$ cat src/rtl/shift_pkg.sv
// Shared types and constants for the multi-cycle shift controller.
package shift_pkg;

   localparam int DATA_W  = 32;
   localparam int SHAMT_W = 5;

   typedef enum logic [1:0] {
      SHIFT_SLL = 2'b00,
      SHIFT_SRL = 2'b01,
      SHIFT_SRA = 2'b10,
      SHIFT_RSV = 2'b11
   } shift_op_e;

   typedef enum logic [1:0] {
      ST_IDLE  = 2'b00,
      ST_SHIFT = 2'b01,
      ST_DONE  = 2'b10
   } state_e;

endpackage

$ cat src/rtl/shift_step.sv
// One-bit shift of a 32-bit word, selected by shift op.
module shift_step
   import shift_pkg::*;
(
   input  logic [DATA_W-1:0] din_i,
   input  shift_op_e         op_i,
   output logic [DATA_W-1:0] dout_o
);

   always_comb begin
      dout_o = din_i;
      case (op_i)
         SHIFT_SLL: dout_o = {din_i[DATA_W-2:0], 1'b0};
         SHIFT_SRL: dout_o = {1'b0, din_i[DATA_W-1:1]};
         SHIFT_SRA: dout_o = {din_i[DATA_W-1], din_i[DATA_W-1:1]};
         default:   dout_o = din_i;
      endcase
   end

endmodule

$ cat src/rtl/shift_seq_ctrl.sv
// Multi-cycle shift controller: shifts one bit position per clock until the
// captured shift amount is exhausted, then pulses done with the result.
//
// state    | meaning
// ---------+-----------------------------------------------------------
// ST_IDLE  | waiting for start; result holds the last value
// ST_SHIFT | one bit step per cycle, cnt counts remaining steps
// ST_DONE  | done pulse, result valid; accepts a back-to-back start
module shift_seq_ctrl
   import shift_pkg::*;
(
   input  logic               clk,
   input  logic               reset_n,
   input  logic               start,
   input  logic [1:0]         op,
   input  logic [DATA_W-1:0]  data_in,
   input  logic [SHAMT_W-1:0] shamt,
   output logic               busy,
   output logic               done,
   output logic               err,
   output logic [DATA_W-1:0]  result
);

   state_e             state_q, state_d;
   logic [SHAMT_W-1:0] cnt_q, cnt_d;
   shift_op_e          op_q, op_d;
   logic [DATA_W-1:0]  shreg_q, shreg_d;
   logic               err_q, err_d;
   logic [DATA_W-1:0]  step_out;

   shift_step u_step (
      .din_i  (shreg_q),
      .op_i   (op_q),
      .dout_o (step_out)
   );

   always_ff @(posedge clk or negedge reset_n) begin
      if (!reset_n) begin
         state_q <= ST_IDLE;
         cnt_q   <= '0;
         op_q    <= SHIFT_SLL;
         shreg_q <= '0;
         err_q   <= 1'b0;
      end else begin
         state_q <= state_d;
         cnt_q   <= cnt_d;
         op_q    <= op_d;
         shreg_q <= shreg_d;
         err_q   <= err_d;
      end
   end

   always_comb begin
      state_d = state_q;
      cnt_d   = cnt_q;
      op_d    = op_q;
      shreg_d = shreg_q;
      err_d   = 1'b0;
      case (state_q)
         ST_SHIFT: begin
            shreg_d = step_out;
            cnt_d   = cnt_q - 5'd1;
            if (cnt_q == 5'd1) state_d = ST_DONE;
         end
         // IDLE, DONE and the unused encoding all behave as accepting states
         default: begin
            state_d = ST_IDLE;
            if (start) begin
               if (shift_op_e'(op) == SHIFT_RSV) begin
                  err_d = 1'b1;
               end else begin
                  shreg_d = data_in;
                  cnt_d   = shamt;
                  op_d    = shift_op_e'(op);
                  state_d = (shamt != '0) ? ST_SHIFT : ST_DONE;
               end
            end
         end
      endcase
   end

   assign busy   = (state_q == ST_SHIFT);
   assign done   = (state_q == ST_DONE);
   assign err    = err_q;
   assign result = shreg_q;

endmodule

$ cat config.mk
export PLATFORM = asap7
export DESIGN_NAME = shift_seq_ctrl
export DESIGN_NICKNAME = d
export VERILOG_FILES = /design/src/rtl/shift_pkg.sv /design/src/rtl/shift_step.sv /design/src/rtl/shift_seq_ctrl.sv
export SDC_FILE = /design/constraint.sdc
export NUM_CORES = 1
export LEC_CHECK = 0
export CAP_MARGIN = 0
export CORE_AREA = 0.8 0.8 10.1 10.3
export CORNER = BC
export CTS_CLUSTER_DIAMETER = 40
export CTS_CLUSTER_SIZE = 20
export DETAILED_ROUTE_END_ITERATION = 10
export DIE_AREA = 0 0 10.9 11.1
export DONT_BUFFER_PORTS = 1
export GPL_TIMING_DRIVEN = 0
export PLACE_DENSITY = 0.73
export RECOVER_POWER = 25
export SLEW_MARGIN = 20
export SYNTH_ARGS = -nofsm -noshare
export SYNTH_HDL_FRONTEND = slang
export SYNTH_SLANG_ARGS = --single-unit
$ cat constraint.sdc
# times in ps, capacitances in fF
create_clock -name clk -period 440 [get_ports clk]
set_input_delay 66 -clock clk [delete_from_list [all_inputs] [get_ports clk]]
set_output_delay 66 -clock clk [all_outputs]
set_load 2 [all_outputs]
# ---- After elaboration in Yosys (flattened, before gate mapping)
# Cells that the tools add are included.
# W data, S select, Z words.
dict set report op_classes {
  bitwise 2
  n_eq_ne 11
  n_shift 0
  mul 0
  div 0
  add_sub_neg 1
  magnitude_cmp 0
  muxes 15
  reduce_logical 7
}
# operator n
set op_table {}
lappend op_table {{$mux W32} 3}
lappend op_table {{$pmux W32 S3} 1}
lappend op_table {{$mux W5} 3}
lappend op_table {{$mux W2} 5}
lappend op_table {{$eq A2 B2 Y1 const B} 3}
lappend op_table {{$reduce_and A3 Y1} 2}
lappend op_table {{$eq A5 B1 Y1 const B} 1}
lappend op_table {{$reduce_bool A5 Y1} 1}
lappend op_table {{$sub A5 B1 Y5 const B} 1}
lappend op_table {{$eq A2 B1 Y1 const B} 2}
lappend op_table {{$ne A2 B2 Y1 const B} 2}
lappend op_table {{$ne A4 B1 Y1 const B} 1}
lappend op_table {{$reduce_and A4 Y1} 1}
lappend op_table {{$mux W1} 3}
lappend op_table {{$ne A3 B1 Y1 const B} 1}
lappend op_table {{$logic_not A2 Y1} 1}
lappend op_table {{$ne A2 B1 Y1 const B} 1}
lappend op_table {{$not A1 Y1} 2}
lappend op_table {{$reduce_and A2 Y1} 1}
lappend op_table {{$reduce_bool A2 Y1} 1}
dict set report totals {
  ramBits 0
  memories 0
  mem_bits_ro 0
  latch_bits 0
  output_inout_bits 35
  in_bits 42
  regBits 42
}

# ---- Logic depth before layout (Yosys ltp)
# Gate-level depths: netlist (run 1).
dict set report logic_depth {
  depth_word 5
  mapped_depth 7
  depth_no_buf 5
}

# ---- Hierarchy
# A second synthesis (run 1) with hierarchy kept.
dict set report hier_totals {
  cells_unflattened 409
  area_unflattened_um2 49.105
}
# module area_each_um2 instances cells_each seq_area_each_um2
set by_module_without_submodules {}
lappend by_module_without_submodules {shift_seq_ctrl 34.190 1 263 15.921}
lappend by_module_without_submodules {shift_step 14.915 1 146 0.000}

# ---- Worst setup path before layout (run 1)
# No wires, ideal clock.
dict set report synth_path {
  path_kind {flip-flop to flip-flop}
  start {reg state_q[1]}
  end {reg shreg_q[15] (netlist: result[15])}
  t_required_ps 424.7
  slack_ps 251.9
  path_stages_with_launch 6
  path_buffers 1
  t_arrival_ps 172.8
  period_less_slack_ps 188.1
  cell_sequence {DFFASRHQNx1 -> INVx4 -> OR4x2 -> BUFx6f -> OA211x2 -> AOI22x1}
}
dict set report synth_between {
  elab_chain_cells 3
  elab_cells_between_ends 6
  cone_classes {eq/ne (3); mux (1); reduce/logical (2)}
}
# element line_no
set synth_lines {}
lappend synth_lines {{start, declared} shift_seq_ctrl.sv:24} ;# state_e state_q, state_d;
lappend synth_lines {{start signal, assigned} shift_seq_ctrl.sv:45} ;# state_q <= state_d;
lappend synth_lines {{$eq A2 B1 Y1 (*)} shift_seq_ctrl.sv:59} ;# case (state_q)
lappend synth_lines {{$ne A4 B1 Y1 (no line) (tied with other cells)} --}
lappend synth_lines {{$reduce_and A3 Y1 (no line)} --}
lappend synth_lines {{end signal, assigned} shift_seq_ctrl.sv:48} ;# shreg_q <= shreg_d;
lappend synth_lines {{end, declared} shift_seq_ctrl.sv:27} ;# logic [DATA_W-1:0] shreg_q, shreg_d;
# Every way passes the cells marked *; elsewhere a longest branch is shown, timed or not.
# A chain may end at the register's enable or synchronous reset.

# ---- Worst setup path in the final report (run 1)
dict set report layout_path {
  start {reg state_q[1]}
  end {out busy}
}
dict set report layout_between {
  elab_chain_cells 1
}
# element line_no
set layout_lines {}
lappend layout_lines {{$eq A2 B1 Y1} shift_seq_ctrl.sv:82} ;# assign busy = (state_q == ST_SHIFT);
lappend layout_lines {{end, declared} shift_seq_ctrl.sv:18} ;# output logic busy,
# Every way passes these cells.

==> results of run 1 <==
## registers in the layout, summed over array words and instances, names as in the netlist
signal and flops:
op_q 2, err 1, cnt_q 5, state_q 2, result 32
## Yosys cell counts
cell type | instances | area share (%)
OA22x2 | 1 | 0.35
OA222x2 | 1 | 0.42
NOR2x1 | 3 | 0.62
AO22x2 | 1 | 0.35
XOR2x2 | 1 | 0.38
AO21x1 | 3 | 0.62
AO222x2 | 1 | 0.42
NAND2x1 | 3 | 0.62
OR4x2 | 2 | 0.55
AND4x1 | 3 | 0.73
DFFASRHQNx1 | 42 | 38
AND2x2 | 61 | 13
OA21x2 | 4 | 0.97
INVx1 | 68 | 7.1
AOI22x1 | 31 | 11
AOI21x1 | 2 | 0.55
BUFx3 | 5 | 1.0
OR3x4 | 1 | 0.31
BUFx6f | 3 | 1.0
OR5x1 | 1 | 0.28
XNOR2x2 | 1 | 0.38
OAI21x1 | 3 | 0.83
INVx4 | 1 | 0.21
NAND2x2 | 2 | 0.69
AND3x1 | 4 | 0.83
OA211x2 | 31 | 8.6
AOI211x1 | 1 | 0.42
OR3x1 | 32 | 6.7
BUFx2 | 15 | 2.6
INVx3 | 2 | 0.35
AO221x1 | 2 | 0.69
TIEHIx1 | 1 | 0.10
## layer usage
metal,GRT usage [%],vias up,wire length (um)
M7,0,-,0
M6,0,0,0
M5,2.354,0,32
M4,2.860,44,89
M3,18.57,216,439
M2,20.53,1702,320
M1,-,1158,-
## cell usage in the layout (no fill, tap or decap), drive strengths merged, types with 2 or more instances in the layout
cell	n
OAI21	3
BUF	29
OA211	31
AO21	3
OA21	4
AOI21	2
INV	71
NAND2	5
OR4	2
AO221	2
OR3	33
NOR2	3
AOI22	31
AND3	4
AND2	61
AND4	3
TIEHI	42
DFFASRHQN	42
## worst min-delay path by stage
stage | start | end | slack, ps | cells past startpoint
5_1_grt | reset_n | err | 2 | 0
2_1_floorplan | result[1] | result[1] | 39 | 1
3_5_place_dp | result[1] | result[1] | 41 | 1
4_1_cts | reset_n | result[4] | 5 | 0
3_3_place_gp | result[1] | result[1] | 40 | 1
6_report | reset_n | result[4] | 6 | 0
## through the flow
step           worst slack [ps]  cells
2_1_floorplan             251.9    373
3_3_place_gp              239.6    443
3_5_place_dp              238.5    443
4_1_cts                   194.0    449
5_1_grt                   187.5    449
6_report                  194.0    449
## logic make-up (layout without fill, tap and decap cells)
logic type      after synthesis  count (layout)  synth area share, %
flops                        42              42                37.86
other cells                   1              42               0.1040
compound gates               81              81                24.97
xor+xnor                      2               2               0.7628
simple gates                112             112                23.99
buf+inv                      94             100                12.31
## layout make-up
class                      instances  area [sq um]  area share, %
buffer                            23         1.968          4.240
clock buffer                       6        0.5395          1.162
inverter                          71         3.208          6.910
multi-input combinational        195         20.91          45.04
sequential                        42         15.92          34.30
tap                               70         2.041          4.397
tie                               42         1.837          3.957
==> summary.md, run 1 <==
| Metric | Value |
|---|---|
| Run status | finished, final reports clean |
| Hold-fix buffer count after cts | 0 |
| Final setup viols | 0 |
| Placer Congestion | 0.5398 |
| GRT Util Overall | 9.099% |
| Flop and latch count out of synthesis | 42 |
| Worst Path Arrival | 180 ps |
| Die Y | 11.10 um |
| Antenna-violating nets left | 0 |
| Fin crit share | 55.92% |
| Final hold violations | 0 |
| Detailed Route WL | 881 um |
| Worst Setup Path Type | register to output pin |
| RR Endpoint | result[21] |
| CP max FO | 10 |
| Setup crit end kind | output pin |
| Final Hold Slack | 5.615 ps |
| Fillers | about 500 |
| CP endpoint | busy |
| Clock skew | 3.344 ps |
| CTS tree | done |
| Mapped Avg Cell Area | 0.1267 sq um |
| Remaining Overflow, GRT | 0 |
| Worst min path class | input port to asynchronous set/reset pin |
| Largest net degree at the start of global routing | 43 |
| Clock buffer depth | 2 |
| Worst-path cell chain | NAND2x2 -> INVx3 -> BUFx2 |
| H-tree levels | 2 |
| Clk root buf | BUFx2 |
| CP peak stage delay | 70 ps |
| Max-cap violation count | 0 |
| Design Area, Final | 46.42 sq um |
| DRC | 0 |
| Starting Density | 47.91% |
| Total CTS buffers | 5 |
| Setup crit start | state_q[1] |
| Synth warnings | 1 |
| Max-Slew Margin vs Limit | approximately 80% |
| Clock transition at path regs | about 27 ps |
| Final Slew Violations | 0 |
| Final Net Count | ~420 |
| Synth unique cells | 32 |
| Worst Setup Start Kind | register |
| Port bufs | 0 |
| I/O pin cnt | 77 |
| Post CTS Setup Buffer Count | 0 |
| Dpl cell area | 45.88 sq um |
| # clock sinks | 42 |
| Fin crit period | 246.0 ps |
| Critical path's slowest cell | DFFASRHQNx1 |
| Crit path buf inv count | 2 |
| RSZ-0062 raised after global routing | false |
| DR vias/cell | approximately 6.9 |
| Core area | 87.77 sq um |
| Worst reg2reg startpoint | state_q[1] |
| Slew @ Worst Pin | 67.51 ps |
| Vias in the first global route | 3012 |
| Setup tns final | 0 ps |
| Starting DRT DRC Count | 58 |
| Floorplan row count | 35 |
| Die W | approximately 11 um |
| Full die area | 121.0 sq um |
| WL/cell | 1.962 um |
| Post-CTS sizing | 0 |
| Post-Route Utilization | a little over half |
| Critical path depth | 3 |
| First-pass GRT wire length | between 1000 and 1500 um |
| Syn Std Cell Area | 42.05 sq um |
| R2R depth | 5 |
| Mapped Cells | 332 |
| Total vias in the final route | approximately 3100 |
| Post-DP HPWL | 659.7 um |
| Cell family with most CP delay | flip-flops |
| Share of cells above drive strength 1 | 36.68% |
| FMAX | approximately 4100 MHz |
| Worst skew pair latency | ~39 ps |
| R2R Setup Slk | between 200 and 250 ps |
| Area Overhead vs Synth | 10.40% |
| Diodes inserted | 0 |
| Post-synthesis sequential area ratio | 37.86% |
| Drt first pass iters | 4 |
| Crit path required time | 374 ps |
Power of run 1 is not shown: default switching activity piles up to over one toggle a cycle in this logic, so the estimate is an artifact.
==> run 2: changes to the inputs <==
--- a/config.mk
+++ b/config.mk
@@ -5,16 +5,17 @@
 export SDC_FILE = /design/constraint.sdc
 export NUM_CORES = 1
 export LEC_CHECK = 0
+export ABC_AREA = 1
 export CAP_MARGIN = 0
-export CORE_AREA = 0.8 0.8 10.1 10.3
+export CORE_AREA = 0.8 0.8 10.6 10.8
 export CORNER = BC
 export CTS_CLUSTER_DIAMETER = 40
 export CTS_CLUSTER_SIZE = 20
 export DETAILED_ROUTE_END_ITERATION = 10
-export DIE_AREA = 0 0 10.9 11.1
+export DIE_AREA = 0 0 11.4 11.6
 export DONT_BUFFER_PORTS = 1
 export GPL_TIMING_DRIVEN = 0
-export PLACE_DENSITY = 0.73
+export PLACE_DENSITY = 0.75
 export RECOVER_POWER = 25
 export SLEW_MARGIN = 20
 export SYNTH_ARGS = -nofsm -noshare
==> constraint.sdc (replaced) <==
# times in ps, capacitances in fF
create_clock -name clk -period 210 [get_ports clk]
set_input_delay 31.5 -clock clk [delete_from_list [all_inputs] [get_ports clk]]
set_output_delay 31.5 -clock clk [all_outputs]
set_load 2 [all_outputs]
==> run 2 against run 1 <==
Effect of this change: clock-buffer cell count stayed put; global-route usage is 0.22 points higher; synthesized cell count is 8.1% higher; final area is 19% higher; first-iteration DRC count is 1.7% lower; register-to-register slack worse by 230 ps; cell count is 18% higher; worst hold slack worse by 3.2 ps; non-clock buffer count is 52 higher; core utilization is 3.6 points higher; critical path depth is 5 higher.
==> summary.md, run 2 <==
| Metric | Value |
|---|---|
| Most common cell after layout, fill and taps aside | OAI21x1 |
| Synth unique cells | 21 (-34%) |
| DR WL M3 | 499 um (+14%) |
| First-pass GRT wire length | 1616 um (+13%) |
| Max-Slew Margin vs Limit | 54.44% (-24 points) |
| H-tree levels | 2 (unchanged) |
| Core area | 97.64 sq um (+11%) |
| Clk root buf | BUFx2 |
| Worst Setup Path Type | register to register |
| Largest net degree at the start of global routing | 43 (unchanged) |
| Slew @ Worst Pin | 145.8 ps (+78.29 ps) |
| Clock transition at path regs | 28 ps (about the same) |
| Sw Ratio | 54.70% |
| Die W | 11.40 um (+4.6%) |
| Worst Setup Start Kind | register |
| Syn Std Cell Area | 46.73 sq um (+11%) |
| # clock sinks | 42 (unchanged) |
| Total vias in the final route | 3612 (+16%) |
| Worst min path class | input port to register |
| RSZ-0062 raised after global routing | false |
| Detailed Route WL | 1033 um (+17%) |
| Remaining Overflow, GRT | 0 (unchanged) |
| Internal power | 1.303 mW |
| Async set-reset flop share out of synthesis | 100.0% (unchanged) |
| GRT Util Overall | 9.316% (+0.22 points) |
| Final Net Count | 497 (+18%) |
| Post-DP HPWL | 745.7 um (+13%) |
| Largest cells by area after synthesis | DFFASRHQNx1 34%, OAI21x1 24%, AOI21x1 16% |
| Placer Congestion | 0.5543 (+2.7%) |
| Port bufs | 0 (unchanged) |
| Diodes inserted | 0 (unchanged) |
| Total power | 2.877 mW |
| Most common cell in the synthesized netlist | OAI21x1 |
| Vias in the first global route | 3283 (+9.0%) |
| CTS tree | done |
| Floorplan row count | 37 (+5.7%) |
| Post-synthesis sequential area ratio | 34.07% (-3.8 points) |
| Setup crit end kind | register |
| Final setup viols | 0 (unchanged) |
| Setup tns final | 0 ps (unchanged) |
| Crit path required time | 237 ps (-137 ps) |
| Peak VDD IR | 13.93 mV |
| Power share of the combinational group | 70.0% |
| FMAX | 4894 MHz |
| Clock buffer depth | 2 (unchanged) |
| Clock share of power | 5.2% |
| DRC | 0 (unchanged) |
| Final setup margin | 5.654 ps (-188.3 ps) |
| Fillers | 539 (+6.3%) |
| Clock skew | 3.667 ps (+0.3226 ps) |
| Final Slew Violations | 0 (unchanged) |
| WL/cell | 1.956 um (-0.29%) |
| Power Density | 52180 nW/um^2 |
| Flop and latch count out of synthesis | 42 (unchanged) |
| Area of the multi-input gates | 26.78 sq um (+28%) |
| WL M2 | 378 um (+18%) |
| Setup WS pre-CTS | 4.316 ps (-234.2 ps) |
| Net switching power | approximately 1.6 mW |
| Leak | 25.18 nW |
| Commonest cells post-synth | 98 x OAI21x1, 66 x AOI21x1, 42 x DFFASRHQNx1, 42 x INVx1, 36 x AND2x2 |
| Mapped Avg Cell Area | 0.1302 sq um (+2.8%) |
| CP max FO | 10 (unchanged) |
| Starting Density | 47.86% (-0.050 points) |
| Synth top area share | 34.07% (-3.8 points) |
| Commonest register cell after synthesis | DFFASRHQNx1 |
| Share of cells above drive strength 1 | 27.09% (-9.6 points) |
| Synth warnings | 1 (unchanged) |
| Drt first pass iters | 4 (unchanged) |
| Fin crit share | between 90 and 100% |
| Starting DRT DRC Count | 57 (-1.7%) |
| Antenna-violating nets left | 0 (unchanged) |
| Area Overhead vs Synth | 18.00% |
| DR vias/cell | 6.841 (-1.6%) |
| I/O pin cnt | 77 (unchanged) |
| Die Y | 11.60 um (+4.5%) |
| Full die area | 132.2 sq um (+9.3%) |
| Cell taking the most area after synthesis | DFFASRHQNx1 |
| Seq pwr share | 24.8% |
| Register area | 15.92 sq um (unchanged) |
| Run status | finished, final reports clean |
| Worst skew pair latency | 40 ps (about the same) |
| DR WL M4 | 122 um (+37%) |
| Final hold violations | 0 (unchanged) |
| Max-cap violation count | 0 (unchanged) |
| Max FFs per register | 32 (unchanged) |
| Fin crit period | 204.3 ps |
| Mapped Cells | 359 (+8.1%) |
| Total CTS buffers | 5 (unchanged) |
| Worst Path Arrival | 231 ps (+51 ps) |
| Most frequent cells in the layout | 98 x OAI21x1, 67 x BUFx2, 66 x AOI21x1 |
[run 2: changes by cell type after synthesis, sizes merged, moves of 27 or more]
cell,delta
OA211,-31
AOI21,+64
OR3,-33
OAI21,+95
INV,-27
AOI22,-30
[run 2: power by group through the flow]
stage	Combinational [mW]	Clock (mW)	Sequential, mW
global placement	1.89	0	0.721
floorplan	1.74	0	0.702
global route	2.11	0.161	0.727
finish	2.01	0.149	0.714
CTS	1.93	0.152	0.714
detailed placement	1.92	0	0.724
[run 2: per-layer routing]
layer	vias up	share of wire, %	GRT usage, %
M4	40	12	2.839
M3	261	48	18.20
M6	0	0	0
M5	0	3.1	2.516
M2	1977	37	22.02
M1	1334	-	-
M7	-	0	0
[run 2: cell families after synthesis]
| logic type | synth area share [%] |
|---|---|
| and+or+nand+nor | 13.95 |
| AOI/OAI and AO/OA | 42.68 |
| buffers and inverters | 8.518 |
| other | 0.09360 |
| xor gates and xnor gates | 0.6864 |
| DFF | 34.07 |
[run 2: area by class of cell]
class                      count  area share, %
tie                           42          3.332
clock buffer                   6         0.9783
tap                           74          3.913
inverter                      44          3.543
timing repair buffer          48          6.690
sequential                    42          28.87
buffer                        27          4.098
multi-input combinational    245          48.57
[run 2: what timing repair did]
item,CTS,global route
hold buffers,11,27
endpoints found under the setup margin,0,30
hold endpoints to repair,52,26
gates resized for setup,0,11
setup buffers,0,7
[run 2: critical path: stages (launching register included)]
cell and delay (ps):
DFFASRHQNx1 54, INVx2 11, NOR2x2 21, AOI21x1 17, BUFx6f 16, BUFx3 15, BUFx2 32, OAI21x1 12
OAI21x1 7
[run 2: final timing paths]
path | from | to | slack (ps) | cells after the start
max reg2reg | state_q[1] | result[21] | 6 | 8
max | state_q[1] | result[21] | 6 | 8
max in group asynchronous | reset_n | cnt_q[3] | 164 | 1
min | data_in[29] | result[29] | 2 | 3
min reg2reg | result[31] | result[31] | 48 | 1
min in group asynchronous | reset_n | result[4] | 14 | 1
[run 2: stage by stage]
step                      area (sq um)  utilization [%]  hold slack (ps)  std cells
after floorplan                  48.52                -            14.60        400
after global placement           50.68            51.90            15.46        474
after detailed placement         50.68            51.90            15.46        474
after CTS                        52.02            53.28         0.006953        491
after global routing             55.14            56.47           0.1707        528
final                            55.14            56.47            2.460        528
Note: power is estimated with default switching activity, not from simulation.
==> run 3: changes to the inputs <==
--- a/config.mk
+++ b/config.mk
@@ -7,12 +7,12 @@
 export LEC_CHECK = 0
 export ABC_AREA = 1
 export CAP_MARGIN = 0
-export CORE_AREA = 0.8 0.8 10.6 10.8
+export CORE_AREA = 0.8 0.8 12.5 9.2
 export CORNER = BC
 export CTS_CLUSTER_DIAMETER = 40
 export CTS_CLUSTER_SIZE = 20
 export DETAILED_ROUTE_END_ITERATION = 10
-export DIE_AREA = 0 0 11.4 11.6
+export DIE_AREA = 0 0 13.3 10
 export DONT_BUFFER_PORTS = 1
 export GPL_TIMING_DRIVEN = 0
 export PLACE_DENSITY = 0.75
==> run 3 against run 2 <==
Effect of this change: critical path depth did not move; sequential power about the same; sequential share of layout area rose by 0.37 points; clock skew is 1.4 ps lower; wire length decreased by 0.68%; maximum frequency increased by 0.65%; critical path type unchanged; critical endpoint is now result[7].
==> summary.md, run 3 (synthesis gave the netlist of run 2 again) <==
| Metric | Value |
|---|---|
| Seq pwr share | 24.7% (about the same) |
| Fillers | 545 (+1.1%) |
| Remaining Overflow, GRT | 0 (unchanged) |
| Setup crit end kind | register |
| GRT Util Overall | 9.926% (+0.61 points) |
| Core area | 97.63 sq um (about the same) |
| Post-DP HPWL | 748.5 um (+0.38%) |
| CP max FO | 10 (unchanged) |
| Clock skew | 2.305 ps (-1.362 ps) |
| Area Overhead vs Synth | 16.51% |
| Max-cap violation count | 0 (unchanged) |
| Worst Setup Start Kind | register |
| WL/cell | 2.004 um (+2.4%) |
| Fin crit period | 203.0 ps (-1.316 ps) |
| Worst min path class | input port to register |
| Post-Route Utilization | 55.76% (-0.71 points) |
| Starting Density | 47.86% (about the same) |
| I/O pin cnt | 77 (unchanged) |
| Starting DRT DRC Count | 38 (-33%) |
| Vias in the first global route | 3489 (+6.3%) |
| Setup tns final | 0 ps (unchanged) |
| Most frequent cells in the layout | 98 x OAI21x1, 66 x AOI21x1, 64 x BUFx2 |
| Leak | 24.95 nW (-0.93%) |
| Total vias in the final route | 3633 (+0.58%) |
| Crit path required time | 240 ps (+3 ps) |
| H-tree levels | 2 (unchanged) |
| Worst skew pair latency | 43 ps (+3 ps) |
| FMAX | 4925 MHz (+0.65%) |
| Most common cell after layout, fill and taps aside | OAI21x1 |
| CTS tree | done |
| # clock sinks | 42 (unchanged) |
| Power Density | 52930 nW/um^2 (+1.4%) |
| RSZ-0062 raised after global routing | true |
| Peak VDD IR | 11.87 mV (-15%) |
| R2R Setup Slk | 7 ps (about the same) |
| Clock buffer depth | 2 (unchanged) |
| Slew @ Worst Pin | 148.4 ps (+2.633 ps) |
| Clk root buf | BUFx4 |
| Fin crit share | 96.68% (-0.63 points) |
| Run status | finished, final reports clean |
| Diodes inserted | 0 (unchanged) |
| Max-Slew Margin vs Limit | 53.61% (-0.82 points) |
| Final Net Count | 491 (-1.2%) |
| Die W | 13.30 um (+17%) |
| Sw Ratio | 54.31% (-0.40 points) |
| Floorplan row count | 31 (-16%) |
| Power share of the combinational group | 67.4% (-2.6 points) |
| Clock transition at path regs | 19 ps (-9 ps) |
| Final setup viols | 0 (unchanged) |
| Net switching power | 1.565 mW (-0.58%) |
| Clock share of power | 7.8% (+2.6 points) |
| Max FFs per register | 32 (unchanged) |
| Final hold violations | 0 (unchanged) |
| Final Slew Violations | 0 (unchanged) |
| First-pass GRT wire length | 1679 um (+3.9%) |
| Share of cells above drive strength 1 | 26.44% (-0.65 points) |
| Drt first pass iters | 3 (-1) |
| Worst Path Arrival | 233 ps (about the same) |
| DRC | 0 (unchanged) |
| Largest net degree at the start of global routing | 43 (unchanged) |
| Die Y | 10 um (-14%) |
| Worst Setup Path Type | register to register |
| Full die area | 133.0 sq um (+0.57%) |
| DR vias/cell | 7.096 (+3.7%) |
| Post-CTS sizing | 0 (unchanged) |
| Detailed Route WL | 1026 um (-0.68%) |
| Internal power | 1.317 mW (+1.0%) |
| Antenna-violating nets left | 0 (unchanged) |
| Port bufs | 0 (unchanged) |
| Total CTS buffers | 5 (unchanged) |
| Placer Congestion | 0.5453 (-1.6%) |
==> run 3: power by group through the flow <==
| stage | sequential (mW) | combinational [mW] | clock [mW] |
|---|---|---|---|
| after floorplan | 0.702 | 1.74 | 0 |
| after global placement | 0.721 | 1.89 | 0 |
| after detailed placement | 0.722 | 1.92 | 0 |
| after CTS | 0.714 | 1.94 | 0.229 |
| after global routing | 0.725 | 2.05 | 0.237 |
| final | 0.713 | 1.94 | 0.226 |
==> run 3: routing by layer <==
metal	vias to the layer above	wire length, um	global-route usage (%)
M1	1324	-	-
M2	1999	401	24.17
M3	270	467	18.77
M4	40	131	3.814
M5	0	26	1.709
M6	0	0	0
M7	-	0	0
==> run 3: cell type report <==
type,count,area [sq um],share of cell area [%]
repair buffers,42,3.076,5.651
tie cells,42,1.837,3.374
flip-flops and latches,42,15.92,29.24
plain buffers,27,2.027,3.723
well taps,62,1.808,3.321
multi-input cells,245,26.78,49.20
inverters,44,1.954,3.589
clock buffers,8,1.035,1.901
==> run 3: critical path, cell delays in order (launching register included) <==
cell and delay (ps):
DFFASRHQNx1 47, INVx2 9, NOR2x2 21, AOI21x1 10, BUFx3 23, INVx2 14, OAI21x1 16, BUFx3 28
OAI21x1 14
==> run 3: path summary, 6_finish.rpt <==
check                                start         end  cells after the start
worst max-delay path            state_q[1]   result[7]                      8
worst min-delay path            data_in[9]   result[9]                      3
worst max register to register  state_q[1]   result[7]                      8
worst min register to register  result[31]  result[31]                      1
max in group asynchronous          reset_n  result[19]                      1
min in group asynchronous          reset_n   result[4]                      1
==> run 3: through the flow <==
step	area (sq um)	total power [mW]	hold slack (ps)	worst slack [ps]	cells
floorplan	48.52	2.439	14.60	22.38	400
global placement	50.33	2.613	15.50	4.988	462
detailed placement	50.33	2.640	15.46	3.989	462
CTS	54.14	2.887	0.07781	1.734	508
global route	54.44	3.009	0.002755	-1.384	512
finish	54.44	2.882	0.9608	6.970	512
==> run 3: repair_timing <==
action | CTS | global route
hold endpoints to repair | 78 | 3
setup endpoints to repair | 0 | 30
setup buffers | 0 | 1
hold buffers | 38 | 3
